`src/rtl/fp_sqrt_pkg.sv`:
```
// Shared types and IEEE-754 special-case classification for the sqrt issue controller.
package fp_sqrt_pkg;

  typedef enum logic [1:0] {IDLE, ISSUE, WAIT, HOLD} state_e;

  localparam logic [31:0] QNAN = 32'h7FC0_0000;
  localparam logic [31:0] PINF = 32'h7F80_0000;

  typedef struct packed {
    logic        is_special;
    logic [31:0] result;
  } class_t;

  // First matching rule wins; denormals are flushed to signed zero.
  function automatic class_t classify(input logic [31:0] d);
    class_t c;
    c.is_special = 1'b1;
    c.result     = '0;
    if (d[30:23] == 8'hFF && d[22:0] != '0) begin
      c.result = d | 32'h0040_0000;
    end else if (d[30:23] == 8'h00) begin
      c.result = {d[31], 31'b0};
    end else if (d[31]) begin
      c.result = QNAN;
    end else if (d[30:23] == 8'hFF) begin
      c.result = PINF;
    end else begin
      c.is_special = 1'b0;
    end
    return c;
  endfunction

endpackage

```
`src/rtl/fp_req_fifo.sv`:
```
// Small synchronous request FIFO with wrap-around pointers and an occupancy count.
module fp_req_fifo #(
  parameter int DEPTH = 2,
  parameter int WIDTH = 36
) (
  input  logic             clock,
  input  logic             reset,
  input  logic             push,
  input  logic             pop,
  input  logic [WIDTH-1:0] wdata,
  output logic             full,
  output logic             empty,
  output logic [WIDTH-1:0] head
);

  localparam int AW = (DEPTH > 1) ? $clog2(DEPTH) : 1;

  logic [WIDTH-1:0] mem_q [DEPTH];
  logic [AW-1:0]    wr_ptr_q, rd_ptr_q;
  logic [AW:0]      count_q;
  logic             do_push, do_pop;

  assign full    = (count_q == (AW+1)'(DEPTH));
  assign empty   = (count_q == '0);
  assign head    = mem_q[rd_ptr_q];
  assign do_push = push && !full;
  assign do_pop  = pop && !empty;

  always_ff @(posedge clock) begin
    if (do_push) begin
      mem_q[wr_ptr_q] <= wdata;
    end
  end

  always_ff @(posedge clock) begin
    if (reset) begin
      wr_ptr_q <= '0;
      rd_ptr_q <= '0;
      count_q  <= '0;
    end else begin
      if (do_push) wr_ptr_q <= wr_ptr_q + 1'b1;
      if (do_pop)  rd_ptr_q <= rd_ptr_q + 1'b1;
      if (do_push && !do_pop)      count_q <= count_q + 1'b1;
      else if (do_pop && !do_push) count_q <= count_q - 1'b1;
    end
  end

endmodule

```
`src/rtl/fp_sqrt_issue_ctrl.sv`:
```
// Front-end for the iterative sqrt unit: buffers tagged operands, resolves IEEE
// special cases locally, sequences the root unit and guards it with a watchdog.
module fp_sqrt_issue_ctrl
  import fp_sqrt_pkg::*;
#(
  parameter int DEPTH   = 2,
  parameter int TAG_W   = 4,
  parameter int TIMEOUT = 64
) (
  input  logic             clock,
  input  logic             reset,
  input  logic             in_valid,
  output logic             in_ready,
  input  logic [31:0]      in_d,
  input  logic [TAG_W-1:0] in_tag,
  output logic             root_start,
  output logic [31:0]      root_d,
  input  logic [31:0]      root_q,
  input  logic             root_busy,
  input  logic             root_ready,
  output logic             out_valid,
  input  logic             out_ready,
  output logic [31:0]      out_q,
  output logic [TAG_W-1:0] out_tag,
  output logic             out_err
);

  localparam int W  = 32 + TAG_W;
  localparam int CW = $clog2(TIMEOUT + 1);

  state_e           state_q, state_d;
  logic [31:0]      op_q, op_d;
  logic [TAG_W-1:0] tag_q, tag_d;
  logic [31:0]      res_q, res_d;
  logic             err_q, err_d;
  logic [CW-1:0]    wd_q, wd_d;

  logic             fifo_full, fifo_empty, fifo_pop;
  logic [W-1:0]     fifo_head;
  class_t           head_cls;
  logic             unused_root_busy;

  fp_req_fifo #(
    .DEPTH (DEPTH),
    .WIDTH (W)
  ) u_fifo (
    .clock (clock),
    .reset (reset),
    .push  (in_valid),
    .pop   (fifo_pop),
    .wdata ({in_tag, in_d}),
    .full  (fifo_full),
    .empty (fifo_empty),
    .head  (fifo_head)
  );

  assign head_cls         = classify(fifo_head[31:0]);
  assign in_ready         = !fifo_full;
  assign root_d           = op_q;
  assign out_valid        = (state_q == HOLD);
  assign out_q            = res_q;
  assign out_tag          = tag_q;
  assign out_err          = err_q;
  assign unused_root_busy = root_busy;

  always_comb begin
    state_d    = state_q;
    op_d       = op_q;
    tag_d      = tag_q;
    res_d      = res_q;
    err_d      = err_q;
    wd_d       = wd_q;
    fifo_pop   = 1'b0;
    root_start = 1'b0;
    case (state_q)
      IDLE: begin
        if (!fifo_empty) begin
          fifo_pop = 1'b1;
          op_d     = fifo_head[31:0];
          tag_d    = fifo_head[W-1:32];
          if (head_cls.is_special) begin
            res_d   = head_cls.result;
            err_d   = 1'b0;
            state_d = HOLD;
          end else begin
            state_d = ISSUE;
          end
        end
      end
      ISSUE: begin
        root_start = 1'b1;
        wd_d       = '0;
        state_d    = WAIT;
      end
      WAIT: begin
        // root_ready wins over the watchdog on the final WAIT cycle
        if (root_ready) begin
          res_d   = root_q;
          err_d   = 1'b0;
          state_d = HOLD;
        end else if (wd_q == CW'(TIMEOUT - 1)) begin
          res_d   = QNAN;
          err_d   = 1'b1;
          state_d = HOLD;
        end else begin
          wd_d = wd_q + 1'b1;
        end
      end
      HOLD: begin
        if (out_ready) state_d = IDLE;
      end
      default: state_d = IDLE;
    endcase
  end

  always_ff @(posedge clock) begin
    if (reset) begin
      state_q <= IDLE;
      op_q    <= '0;
      tag_q   <= '0;
      res_q   <= '0;
      err_q   <= 1'b0;
      wd_q    <= '0;
    end else begin
      state_q <= state_d;
      op_q    <= op_d;
      tag_q   <= tag_d;
      res_q   <= res_d;
      err_q   <= err_d;
      wd_q    <= wd_d;
    end
  end

endmodule

```
`config.mk`:
```
export PLATFORM = asap7
export DESIGN_NAME = fp_sqrt_issue_ctrl
export DESIGN_NICKNAME = d
export VERILOG_FILES = /design/src/rtl/fp_sqrt_pkg.sv /design/src/rtl/fp_req_fifo.sv /design/src/rtl/fp_sqrt_issue_ctrl.sv
export SDC_FILE = /design/constraint.sdc
export NUM_CORES = 1
export LEC_CHECK = 0
export BUFFER_PORTS_ARGS = -buffer_cell BUFx4_ASAP7_75t_R
export CORE_UTILIZATION = 57
export CORNER = BC
export CTS_CLUSTER_DIAMETER = 20
export CTS_CLUSTER_SIZE = 20
export DETAILED_ROUTE_END_ITERATION = 6
export PLACE_DENSITY = 0.94
export SYNTH_ARGS = -nofsm -noshare
export SYNTH_HDL_FRONTEND = slang
export SYNTH_SLANG_ARGS = --single-unit
export TNS_END_PERCENT = 1
```
`constraint.sdc`:
```
# times in ps, capacitances in fF
create_clock -name clock -period 300 [get_ports clock]
set_clock_uncertainty 15 [all_clocks]
set_input_delay 15 -clock clock [delete_from_list [all_inputs] [get_ports clock]]
set_output_delay 15 -clock clock [all_outputs]
set_load 0.5 [all_outputs]
```
Word level (Yosys, flattened, before mapping). Memories as Yosys holds them, arrays and structs flattened. A register that Yosys moved wholly into a read port is not among the register bits. Cells that the tools add are included.

Register bits: 82. RAM bits: 72. Input port bits: 74. Output and inout port bits: 72. Word-level logic and storage cells: 84. Memories kept: 1.

Memories: u_fifo.mem_q (words 2, bits a word 36, read ports 1, clocked after Yosys merged registers in 1, wr ports 1, RTL line fp_req_fifo.sv:18) `logic [WIDTH-1:0] mem_q [DEPTH];`.

$add $sub $neg: 5. Equal/unequal tests: 12. Multiplexer cells: 36. Bitwise operators: 1. Reductions and logical operators: 20.

Operators with widths (count): 2-to-1 mux 32 bit (6); case mux 32 bit (2 select lines) (1); 2-to-1 mux 31 bit (2); nonzero test 23 bit (1); 2-to-1 mux 1 bit (15); 2-to-1 mux 2 bit (7); 2-to-1 mux 7 bit (2); case mux 7 bit (2 select lines) (1); equality test 8 bit (second input constant) (1); zero test 8 bit (1); inequality test 2 bit (second input constant) (4); case mux 2 bit (4 select lines) (1); adder 7 x 1 -> 7 bit (second input constant) (1); equality test 7 x 6 -> 1 bit (second input constant) (1); equality test 2 bit (second input constant) (3); AND reduction 3 bit (2); nonzero test 2 bit (3); logical AND 1 bit (5); zero test 1 bit (4); zero test 2 bit (2); AND reduction 4 bit (1); inequality test 3 bit (second input constant) (1); adder 1 bit (second input constant) (2); adder 2 x 1 -> 2 bit (second input constant) (1); other kinds (6) (6).

Longest topological paths before layout. Gate-level depths: netlist of the first run.

Word-level depth: 8. Mapped depth: 8. Mapped depth without buffers: 6.

By module. A second synthesis of the first run with hierarchy kept.

Cells, all modules: 805. Area total of the unflattened synthesis: 105.486 um^2.

Modules (own cells, without submodules): fp_sqrt_issue_ctrl (times used 1, cells an instance 424, area each 54.646 um^2, sequential area each 22.745 um^2); fp_req_fifo (times used 1, cells an instance 381, area each 50.840 um^2, sequential area each 22.453 um^2).

Worst setup path before layout of the first run. Ideal clock, no wire load.

Path type: register to register. From: reg wd_q[0]. To: reg res_q[31], in the netlist out_q[31]. Library setup time: 10.1 ps. Arrival time: 218.2 ps. Data required time: 274.9 ps. Path slack: 56.7 ps. Cell stages (with the launch flop): 8. Path buffers: 1. Period minus slack after synthesis: 243.3 ps. Cells stage by stage: DFFHQNx1 -> OR3x1 -> OR5x1 -> AO221x1 -> AO21x1 -> BUFx6f -> AO21x1 -> OA211x2.

Longest elaborated chain between the ends: 3.

Ends and longest elaborated chain: start, declared (RTL line fp_sqrt_issue_ctrl.sv:36) `logic [CW-1:0] wd_q, wd_d;`; start signal, assigned (RTL line fp_sqrt_issue_ctrl.sv:130) `wd_q <= wd_d;`; equality test 7 x 6 -> 1 bit (RTL line fp_sqrt_issue_ctrl.sv:101) `end else if (wd_q == CW'(TIMEOUT - 1)) begin`; inequality test 3 bit (no line); AND reduction 4 bit (no line); end signal, assigned (RTL line fp_sqrt_issue_ctrl.sv:128) `res_q <= res_d;`; end, declared (RTL line fp_sqrt_issue_ctrl.sv:34) `logic [31:0] res_q, res_d;`.

Every way passes these cells. A chain may end at the register's enable or synchronous reset.

Worst setup path in the final report of the first run.
From: reg wd_q[0]. To: reg res_q[22], in the netlist out_q[22].

Same word-level chain as after synthesis.

==> metrics.txt, run 1 <==
GRT M2 Usage 0.298; busiest layer in global routing M2; Max Root-Sink Buffers 2; Comb power frac 0.453; WS Path Type flop to flop; clock latency on the worst-skew pair 63 ps; Worst-Margin Slew 198 ps; Final #Nets about 1,300; maximum clock frequency 3480 MHz; Initial Util 0.580; worst vdd ir 10.7 mV; hpwl dp 1640 um; gp weighted congestion 0.574; Fin Hold WS 3.30 ps; Power Internal just under 3 mW; DRC viols 0; Seq pwr share 0.347; Antenna Nets Post-Route 0; clk sinks 155; peak per-stage delay on the critical path 48 ps; Slew HR 0.382; full die area 237 um^2; Top delay family on crit path simple AND/OR/NAND/NOR gates; MaxCap Viol Count 0; routed vias 9,385; WP buf/inv 3; CP max stage cell DFFHQNx1; Slew Viols, Final 0; CP required 338 ps; Post-Synthesis Net Count about 860; outcome finished, final reports clean; critical path endpoint category flop; Root Buffer BUFx4; largest net degree at the start of global routing between 40 and 50; Yosys Warn Count 1; GRT Total Usage 0.136; Iter 0 DRT Violations 173; Ant. Diodes 0; Setup crit start kind flop; die extent in x 15.4 um; crit path max fanout 20; LEAKAGE approximately 90 nW; final cycle utilization of the critical path 0.958; first-pass GRT wire length roughly 4200 um; core area approximately 180 um^2; 1st-pass router iterations 4; Setup TNS Final 0 ps; vias in the first global route 8,135; gr ovfl total 0; HP Class input pin to flop; CTS tree done; synthesized area 102 um^2; Fillers 599; Clk network pwr share 0.200; worst-path cell chain OR3x1 > OR5x1 > AO221x1 > AO21x1 > BUFx6f > BUFx3 > AOI221x1 > BUFx2; M3 Use GR 0.281; number of buffers added on ports about 140; Period minus WS final 287 ps; post-DR wirelength/cell 2.26 um; RSZ-0062 raised after global routing false; final wirelength 2930 um; CP Data Arrival Time 326 ps; Area Growth Syn to Fin 40.7%; Rows 49; total number of H-tree levels 4; Clock Pin Slew Worst Setup and Hold Paths 12 ps; sequential area share after synthesis 0.442; GR Util M4 0.0395; final hold violation count 0; post-cts gate resize count 0; fraction of layout cells with a size suffix above 1 0.494; Syn Area/Cell 0.131 um^2; CTS Buf Count 17; Chip Height 15.4 um; Yosys reg bits 155; flop2flop setup slack ~13 ps; routed vias/inst just over 7; Final Setup Violations 0; PwrDens just over 30,000 mW/mm^2; Switch Pwr between 1 and 1.5 mW; synth unique cells 28; # IOs 146; Cells after Synth ~780; Switching Fraction 0.334
cell usage after synthesis:
| library cell | number | share of area |
|---|---|---|
| AND4x1 | 27 | 0.027 |
| AOI21x1 | 5 | 0.0057 |
| OR2x2 | 15 | 0.013 |
| AND5x1 | 4 | 0.0046 |
| XNOR2x2 | 4 | 0.0063 |
| NAND2x1 | 62 | 0.053 |
| BUFx3 | 2 | 0.0017 |
| OA211x2 | 50 | 0.057 |
| AND2x2 | 35 | 0.030 |
| OAI21x1 | 3 | 0.0034 |
| OR3x1 | 27 | 0.023 |
| OR4x1 | 7 | 0.0070 |
| NOR2x1 | 79 | 0.068 |
| BUFx6f | 3 | 0.0043 |
| AND3x1 | 18 | 0.015 |
| NOR3x1 | 2 | 0.0031 |
| AOI211x1 | 31 | 0.053 |
| INVx1 | 79 | 0.034 |
| AOI221x1 | 2 | 0.0040 |
| DFFHQNx1 | 155 | 0.44 |
| OA21x2 | 9 | 0.0090 |
| XOR2x2 | 1 | 0.0016 |
| BUFx2 | 53 | 0.038 |
| AO32x1 | 4 | 0.0046 |
| AO21x1 | 100 | 0.086 |
| OA22x2 | 1 | 0.0014 |
| AO221x1 | 3 | 0.0043 |
| OR5x1 | 1 | 0.0011 |
registers in the layout, indices dropped and copies added (netlist names), 2 cells and up, named ones only:
register        count
u_fifo.count_q      2
root_d             32
u_fifo.mem_q       72
wd_q                7
state_q             2
out_q              32
out_tag             4
final timing paths:
| check | startpoint | to | cells after the start |
|---|---|---|---|
| worst max-delay path | wd_q[0]$_SDFFE_PP0P_ | out_q[22]$_SDFFE_PP0P_ | 8 |
| worst min register to register | out_tag[0]$_SDFFE_PP0P_ | out_tag[0]$_SDFFE_PP0P_ | 1 |
| worst max register to register | wd_q[0]$_SDFFE_PP0P_ | out_q[22]$_SDFFE_PP0P_ | 8 |
| worst min-delay path | reset | out_tag[2]$_SDFFE_PP0P_ | 4 |
power groups by stage:
stage	Sequential, mW	Combinational (mW)	Clock (mW)
final	1.54	2.01	0.887
after CTS	1.53	1.88	0.881
after global routing	1.55	2.08	0.909
after floorplan	1.51	1.36	0
after detailed placement	1.55	1.75	0
after global placement	1.55	1.73	0
cell usage in the layout (no fill, tap or decap), types with 7 or more instances in the layout:
master / Yosys / final
INVx1: 79 / 79
OA21x2: 9 / 9
DFFHQNx1: 155 / 155
NAND2x1: 62 / 62
BUFx2: 53 / 286
BUFx3: 2 / 12
BUFx10: 0 / 16
AOI211x1: 31 / 31
AND3x1: 18 / 16
OA211x2: 50 / 50
AO21x1: 100 / 100
AND2x2: 35 / 35
NOR2x1: 79 / 79
OR4x1: 7 / 7
OR2x2: 15 / 15
AND4x1: 27 / 27
BUFx4: 0 / 145
OR3x1: 27 / 27
per-layer routing:
metal  part of all wire  up-vias  wire [um]
M5                0.040        2        118
M4                 0.13      141        379
M1                    -     3466          -
M7                    0        -          0
M6                    0        0          0
M2                 0.31     4897        910
M3                 0.52      879       1520
through the flow:
step	utilization	std cells	setup slack, ps	total power [mW]	area [um^2]
floorplan	-	782	56.7	2.88	102
global placement	0.662	981	35.9	3.28	117
detailed placement	0.662	981	34.8	3.30	117
CTS	0.782	1216	26.5	4.29	138
global route	0.816	1297	3.53	4.54	144
finish	0.816	1297	12.6	4.45	144
kinds of logic (layout without fill, tap and decap cells):
| family | count (synthesis) | count (layout) | share of synthesized area |
|---|---|---|---|
| simple gates | 277 | 277 | 0.245 |
| xor+xnor | 5 | 5 | 0.00784 |
| compound gates | 208 | 208 | 0.228 |
| flops | 155 | 155 | 0.442 |
| buf+inv | 137 | 554 | 0.0776 |
worst register-to-register path, stage by stage (launching register included):
cell,delay (ps)
DFFHQNx1,48
OR3x1,31
OR5x1,44
AO221x1,29
AO21x1,20
BUFx6f,20
BUFx3,36
AOI221x1,19
BUFx2,18
area by class of cell:
type | count | area, um^2 | area share
clock inverters | 4 | 0.350 | 0.00243
multi-input cells | 490 | 49.2 | 0.342
inverters | 79 | 3.46 | 0.0240
flip-flops and latches | 155 | 45.2 | 0.314
well taps | 98 | 2.86 | 0.0199
repair buffers | 443 | 36.9 | 0.256
clock buffers | 28 | 5.99 | 0.0416
repair_timing:
action,4_1_cts,5_1_grt
hold buffers,203,81
hold endpoints to repair,123,43
setup buffers,0,0
Note: power is estimated with default switching activity, not from simulation.
==> run 2, diff against run 1 <==
--- a/config.mk
+++ b/config.mk
@@ -11,7 +11,7 @@
 export CTS_CLUSTER_DIAMETER = 20
 export CTS_CLUSTER_SIZE = 20
 export DETAILED_ROUTE_END_ITERATION = 6
-export PLACE_DENSITY = 0.94
+export PLACE_DENSITY = 0.82
 export SYNTH_ARGS = -nofsm -noshare
 export SYNTH_HDL_FRONTEND = slang
 export SYNTH_SLANG_ARGS = --single-unit
==> run 2 against run 1 <==
Via count shrank 8.2%; critical endpoint is now out_err$_SDFFE_PP0P_; register-to-register slack lost 5 ps; setup slack lost 4.8 ps; core utilization shrank 0.82 points; power shrank 4.6%.
==> metrics.txt, run 2 (synthesis results as in run 1) <==
Clk network pwr share 0.186 (was 0.200); critical path endpoint category flop (unchanged); HP Class input pin to flop (unchanged); clock latency on the worst-skew pair 62 ps (was 63 ps); first-pass GRT wire length 3810 um (was 4180 um); vias in the first global route 7,947 (was 8,135); Slew Viols, Final 0 (unchanged); final hold violation count 0 (unchanged); Root Buffer BUFx4 (unchanged); CTS tree done (unchanged); crit path max fanout 12 (was 20); MaxCap Viol Count 0 (unchanged); post-DR wirelength/cell 1.91 um (was 2.26 um); Setup TNS Final 0 ps (unchanged); hpwl dp 1570 um (was 1640 um); peak per-stage delay on the critical path 48 ps (about the same); Power Internal 2.83 mW (was 2.96 mW); routed vias 8,616 (was 9,385); maximum clock frequency 3420 MHz (was 3480 MHz); postcts setup bufs 0 (unchanged); Clock Pin Slew Worst Setup and Hold Paths 13 ps (was 12 ps); CP Data Arrival Time 325 ps (was 326 ps); hold path startpoint root_q[12] (was reset); Worst-Margin Slew 148 ps (was 198 ps); Initial Util 0.580 (unchanged); Iter 0 DRT Violations 215 (was 173); Switching Fraction 0.333 (was 0.334); max FFs per register 72 (unchanged); gp weighted congestion 0.551 (was 0.574); worst vdd ir 9.19 mV (was 10.7 mV); Final Setup Violations 0 (unchanged); Comb power frac 0.452 (was 0.453); Slew HR 0.538 (was 0.382); DRC viols 0 (unchanged); Period minus WS final 292 ps (was 287 ps); number of buffers added on ports 144 (unchanged); core area 176 um^2 (unchanged); Fillers 744 (was 599); 1st-pass router iterations 4 (unchanged); register area 45.2 um^2 (unchanged); fraction of layout cells with a size suffix above 1 0.489 (was 0.494); RR Startpoint wd_q[0]$_SDFFE_PP0P_ (unchanged); full die area 237 um^2 (unchanged); # IOs 146 (unchanged); commonest cells after routing, fill and taps aside BUFx2, DFFHQNx1, BUFx4 (unchanged); total number of H-tree levels 4 (unchanged); PwrDens 29,800 mW/mm^2 (was 30,900 mW/mm^2); CP required 333 ps (was 338 ps); clk sinks 155 (unchanged); cell mode on critical path OR3x1; post-layout util 0.807 (was 0.816); Antenna Nets Post-Route 0 (unchanged); Chip Height 15.4 um (unchanged); post-cts gate resize count 0 (unchanged); final cycle utilization of the critical path 0.974 (was 0.958); Switch Pwr 1.41 mW (was 1.49 mW); number of hold buffers added after cts 205 (was 203); Most flops, register u_fifo.mem_q (unchanged); area of the multi-input gates 49.2 um^2 (unchanged); GRT Total Usage 0.120 (was 0.136); pre-CTS setup slack 27.3 ps (was 34.8 ps); Area Growth Syn to Fin 39.3% (was 40.7%); CTS Buf Count 17 (unchanged); die extent in x 15.4 um (unchanged); Fin Hold WS 1.96 ps (was 3.30 ps); crit path from wd_q[0]$_SDFFE_PP0P_ (unchanged); worst-path cell chain OR3x1 > OR5x1 > AO221x1 > AO21x1 > BUFx6f > OR3x1 > BUFx2 > AOI21x1 (was OR3x1 > OR5x1 > AO221x1 > AO21x1 > BUFx6f > BUFx3 > AOI221x1 > BUFx2); hold path depth 5 (was 4); CP max stage cell DFFHQNx1 (unchanged); Rows 49 (unchanged); fin worst setup slack 7.80 ps (was 12.6 ps); Final #Nets 1,249 (was 1,260); gr ovfl total 0 (unchanged); largest net degree at the start of global routing 41 (was 43); Ant. Diodes 0 (unchanged); Setup crit start kind flop (unchanged); routed vias/inst 6.71 (was 7.24); outcome finished, final reports clean (unchanged); most common cell after layout, fill and taps aside BUFx2 (unchanged); r2r worst-path depth 8 (unchanged); LEAKAGE 88.7 nW (was 90.2 nW); Max Root-Sink Buffers 2 (unchanged); Seq pwr share 0.361 (was 0.347); RSZ-0062 raised after global routing false (unchanged); WS Path Type flop to flop (unchanged); final wirelength 2450 um (was 2930 um); Tot Pwr 4.24 mW (was 4.45 mW)
[run 2: changes by cell type in the layout (fill, tap and decap cells not counted), sizes merged]
cell / before / now
BUF: 471 / 456
INV: 83 / 86
[run 2: worst max-delay path, delay by kind of cell, from the launching register on]
kind            cells  cell delay (ps)
compound gates      3               74
buf+inv             2               42
simple gates        3               97
flops               1               48
[run 2: final timing paths]
kind	endpoint	slack, ps
worst max-delay path	out_err$_SDFFE_PP0P_	8
worst min-delay path	out_q[12]$_SDFFE_PP0P_	2
worst min register to register	out_q[10]$_SDFFE_PP0P_	26
worst max register to register	out_err$_SDFFE_PP0P_	8
[run 2: cell type report]
class | count | share of cell area
multi-input cells | 490 | 0.345
flip-flops and latches | 155 | 0.317
repair buffers | 432 | 0.254
clock buffers | 24 | 0.0349
inverters | 79 | 0.0243
well taps | 98 | 0.0201
clock inverters | 7 | 0.00409
[run 2: per-stage QoR]
step | instances | area [um^2]
after detailed placement | 983 | 117
after global routing | 1285 | 142
final | 1285 | 142
after global placement | 983 | 117
after floorplan | 782 | 102
after CTS | 1219 | 138
[run 2: power groups by stage]
stage	Clock, mW	Combinational, mW	Sequential [mW]
floorplan	0	1.36	1.51
global placement	0	1.71	1.55
detailed placement	0	1.74	1.55
CTS	0.788	1.88	1.53
global route	0.814	2.00	1.55
finish	0.791	1.92	1.53
[run 2: metal layers]
metal  routed length [um]  part of all wire  GRT usage  vias to the layer above
M7                      0                 0          0                        -
M6                      0                 0          0                        0
M5                     78             0.032     0.0344                        0
M4                    242             0.099     0.0306                       87
M3                   1250              0.51      0.244                      540
M2                    880              0.36      0.276                     4546
M1                      -                 -          -                     3443
==> run 3, diff against run 2 <==
--- a/config.mk
+++ b/config.mk
@@ -14,5 +14,7 @@
 export PLACE_DENSITY = 0.82
 export SYNTH_ARGS = -nofsm -noshare
 export SYNTH_HDL_FRONTEND = slang
+export SYNTH_HIERARCHICAL = 1
+export SYNTH_MINIMUM_KEEP_SIZE = 0
 export SYNTH_SLANG_ARGS = --single-unit
 export TNS_END_PERCENT = 1
==> run 3 against run 2 <==
Cell count rose by 3.8%; non-clock buffer count rose by 16; core utilization fell by 1.8 points; sequential power fell by 8%; clock-buffer cell count did not move; sequential share of layout area fell by 0.43 points; hold slack improved by 0.85 ps; critical path depth rose by 1; register-to-register slack got worse by 3 ps; global-route usage fell by 0.62 points; maximum frequency fell by 1.2%; largest cell class unchanged; largest power group unchanged.
==> metrics.txt, run 3 <==
Power Internal 2.60 mW (was 2.83 mW); Hold EP out_q[22]$_SDFFE_PP0P_ (was out_q[12]$_SDFFE_PP0P_); PwrDens 25,800 mW/mm^2 (was 29,800 mW/mm^2); clk sinks 155 (unchanged); routed vias 8,722 (was 8,616); synth unique cells 33 (was 28); top area cells in the synthesized netlist DFFHQNx1, AO21x2, NOR2x1, NAND2x1, INVx1 (was DFFHQNx1, AO21x1, NOR2x1, OA211x2, AOI211x1); WP buf/inv 3 (was 2); Most flops, register u_fifo/mem_q (was u_fifo.mem_q); flop2flop setup slack 4 ps (was 8 ps); cell taking the most area after synthesis DFFHQNx1 (unchanged); fin worst setup slack 4.35 ps (was 7.80 ps); Top delay family on crit path compound AO/OA/AOI/OAI gates (was simple AND/OR/NAND/NOR gates); Slew HR 0.542 (was 0.538); commonest cells after routing, fill and taps aside BUFx2, DFFHQNx1, BUFx4 (unchanged); vias in the first global route 7,566 (was 7,947); routed vias/inst 6.54 (was 6.71); full die area 243 um^2 (was 237 um^2); fraction of layout cells with a size suffix above 1 0.580 (was 0.489); R2R Path End out_q[16]$_SDFFE_PP0P_ (was out_err$_SDFFE_PP0P_); Setup TNS Final 0 ps (unchanged); Max Root-Sink Buffers 2 (unchanged); Finished Layout Cells 1,334 (was 1,285); CP max stage cell DFFHQNx2 (was DFFHQNx1); most common cell in the netlist DFFHQNx1 (unchanged); Clk network pwr share 0.198 (was 0.186); Switch Pwr 1.13 mW (was 1.41 mW); Initial Util 0.576 (was 0.580); simple-gate share of the synthesized area 0.207 (was 0.245); hold path startpoint root_q[22] (was root_q[12]); peak per-stage delay on the critical path 44 ps (was 48 ps); Rows 50 (was 49); RSZ-0062 raised after global routing false (unchanged); Clock Pin Slew Worst Setup and Hold Paths 11 ps (was 13 ps); largest net degree at the start of global routing 74 (was 41); 1st-pass router iterations 5 (was 4); Area Growth Syn to Fin 36.9% (was 39.3%); GRT Total Usage 0.114 (was 0.120); area fraction in compound gates after synthesis 0.243 (was 0.228); CP Data Arrival Time 338 ps (was 325 ps); LEAKAGE 90.7 nW (was 88.7 nW); Cells after Synth 805 (was 782); xor/xnor share of the synthesized area 0.00152 (was 0.00784); Post-synth ARST share 0 (unchanged); WS Path Type flop to flop (unchanged); critical path endpoint category flop (unchanged); synthesized area 105 um^2 (was 102 um^2); top cells by count, synth DFFHQNx1, INVx1, NOR2x1 (was DFFHQNx1, AO21x1, INVx1, NOR2x1, NAND2x1); pre-CTS setup slack 18.7 ps (was 27.3 ps); top_reg_cell synth DFFHQNx1 (unchanged); worst vdd ir 8.26 mV (was 9.19 mV); placed cell count 1,012 (was 983); Yosys reg bits 155 (unchanged); Yosys top cell area share 0.428 (was 0.442); Post-Synthesis Net Count 879 (was 856); Setup crit start kind flop (unchanged); Tot Pwr 3.73 mW (was 4.24 mW); CTS Buf Count 17 (unchanged); Comb power frac 0.427 (was 0.452); Iter 0 DRT Violations 301 (was 215); Slew Viols, Final 0 (unchanged); Final Setup Violations 0 (unchanged); core area 183 um^2 (was 176 um^2); final cycle utilization of the critical path 0.986 (was 0.974); clock latency on the worst-skew pair 63 ps (was 62 ps); CP required 342 ps (was 333 ps); Switching Fraction 0.303 (was 0.333); post-cts gate resize count 0 (unchanged); gp weighted congestion 0.556 (was 0.551); Worst-Margin Slew 146 ps (was 148 ps); gr ovfl total 0 (unchanged); total number of H-tree levels 4 (unchanged); HP Class input pin to flop (unchanged); Antenna Nets Post-Route 0 (unchanged); sequential area share after synthesis 0.428 (was 0.442); post-DR wirelength/cell 1.85 um (was 1.91 um); hpwl dp 1400 um (was 1570 um); Seq pwr share 0.375 (was 0.361); Chip Height 15.6 um (was 15.4 um); CTS tree done (unchanged); final hold violation count 0 (unchanged); r2r worst-path depth 9 (was 8); crit path max fanout 20 (was 12); Ant. Diodes 0 (unchanged); Final #Nets 1,295 (was 1,249); outcome finished, final reports clean (unchanged); main combinational cell family by area after synthesis compound AO/OA/AOI/OAI gates (was simple AND/OR/NAND/NOR gates); Yosys Warn Count 33 (was 1); Fin Hold WS 2.81 ps (was 1.96 ps); Fillers 785 (was 744); first-pass GRT wire length 3620 um (was 3810 um); most common cell after layout, fill and taps aside BUFx2 (unchanged); Syn Area/Cell 0.131 um^2 (about the same); die extent in x 15.6 um (was 15.4 um); max FFs per register 72 (unchanged); number of buffers added on ports 144 (unchanged); postcts setup bufs 0 (unchanged); hold path depth 6 (was 5); Period minus WS final 296 ps (was 292 ps); # IOs 146 (unchanged); MaxCap Viol Count 0 (unchanged); Root Buffer BUFx4 (unchanged); final wirelength 2470 um (was 2450 um); maximum clock frequency 3380 MHz (was 3420 MHz); adder-cell area share of the yosys netlist 0 (unchanged); worst-path cell chain BUFx3 > OA21x2 > OR4x1 > OA211x2 > AO211x2 > BUFx6f > AO221x1 > BUFx2 > AND3x2 (was OR3x1 > OR5x1 > AO221x1 > AO21x1 > BUFx6f > OR3x1 > BUFx2 > AOI21x1); DRC viols 0 (unchanged)
-- run 3: final cells by class --
class / count / area (um^2) / share of cell area
clock buffers: 24 / 4.49 / 0.0311
inverters: 132 / 5.85 / 0.0405
repair buffers: 448 / 37.5 / 0.260
multi-input cells: 467 / 47.8 / 0.331
clock inverters: 8 / 0.656 / 0.00454
flip-flops and latches: 155 / 45.2 / 0.313
well taps: 100 / 2.92 / 0.0202
-- run 3: power groups by stage --
stage	Combinational, mW	Clock (mW)	Sequential [mW]
after floorplan	1.10	0	1.39
after global placement	1.37	0	1.42
after detailed placement	1.38	0	1.42
after CTS	1.51	0.738	1.39
after global routing	1.66	0.765	1.41
final	1.60	0.738	1.40
-- run 3: cell families (layout without fill, tap and decap cells) --
group	count (synthesis)	after routing
AOI/OAI and AO/OA	222	223
xor gates and xnor gates	1	1
buffers and inverters	184	612
DFF	155	155
and+or+nand+nor	243	243
-- run 3: per-layer routing --
| layer | up-vias | track usage | wire length (um) |
|---|---|---|---|
| M2 | 4544 | 0.266 | 907 |
| M5 | 0 | 0.0305 | 73 |
| M4 | 89 | 0.0317 | 259 |
| M7 | - | 0 | 0 |
| M1 | 3481 | - | - |
| M6 | 0 | 0 | 0 |
| M3 | 608 | 0.229 | 1230 |
-- run 3: worst max path at each step --
stage,start,endpoint,slack (ps),cells after the start
after floorplan,flop,out_q[0]$_SDFFE_PP0P_,24,10
after global placement,flop,out_q[14]$_SDFFE_PP0P_,21,8
after detailed placement,flop,out_q[14]$_SDFFE_PP0P_,19,8
after CTS,flop,out_q[12]$_SDFFE_PP0P_,6,9
after global routing,flop,out_q[20]$_SDFFE_PP0P_,0.7,9
final,flop,out_q[16]$_SDFFE_PP0P_,4,9
-- run 3: what timing repair did --
| item | in CTS | in global routing |
|---|---|---|
| hold buffers | 210 | 79 |
| endpoints found under the hold margin | 118 | 28 |
| setup endpoints to repair | 0 | 3 |
-- run 3: stage by stage --
step,util,cell area (um^2)
finish,0.789,144
global placement,0.645,118
detailed placement,0.645,118
CTS,0.757,138
floorplan,-,105
global route,0.789,144
-- run 3: worst reg2reg max path: stages, from the launching register on --
cell and delay (ps):
DFFHQNx2 44, BUFx3 29, OA21x2 34, OR4x1 30
OA211x2 28, AO211x2 30, BUFx6f 28, AO221x1 28
BUFx2 15, AND3x2 12
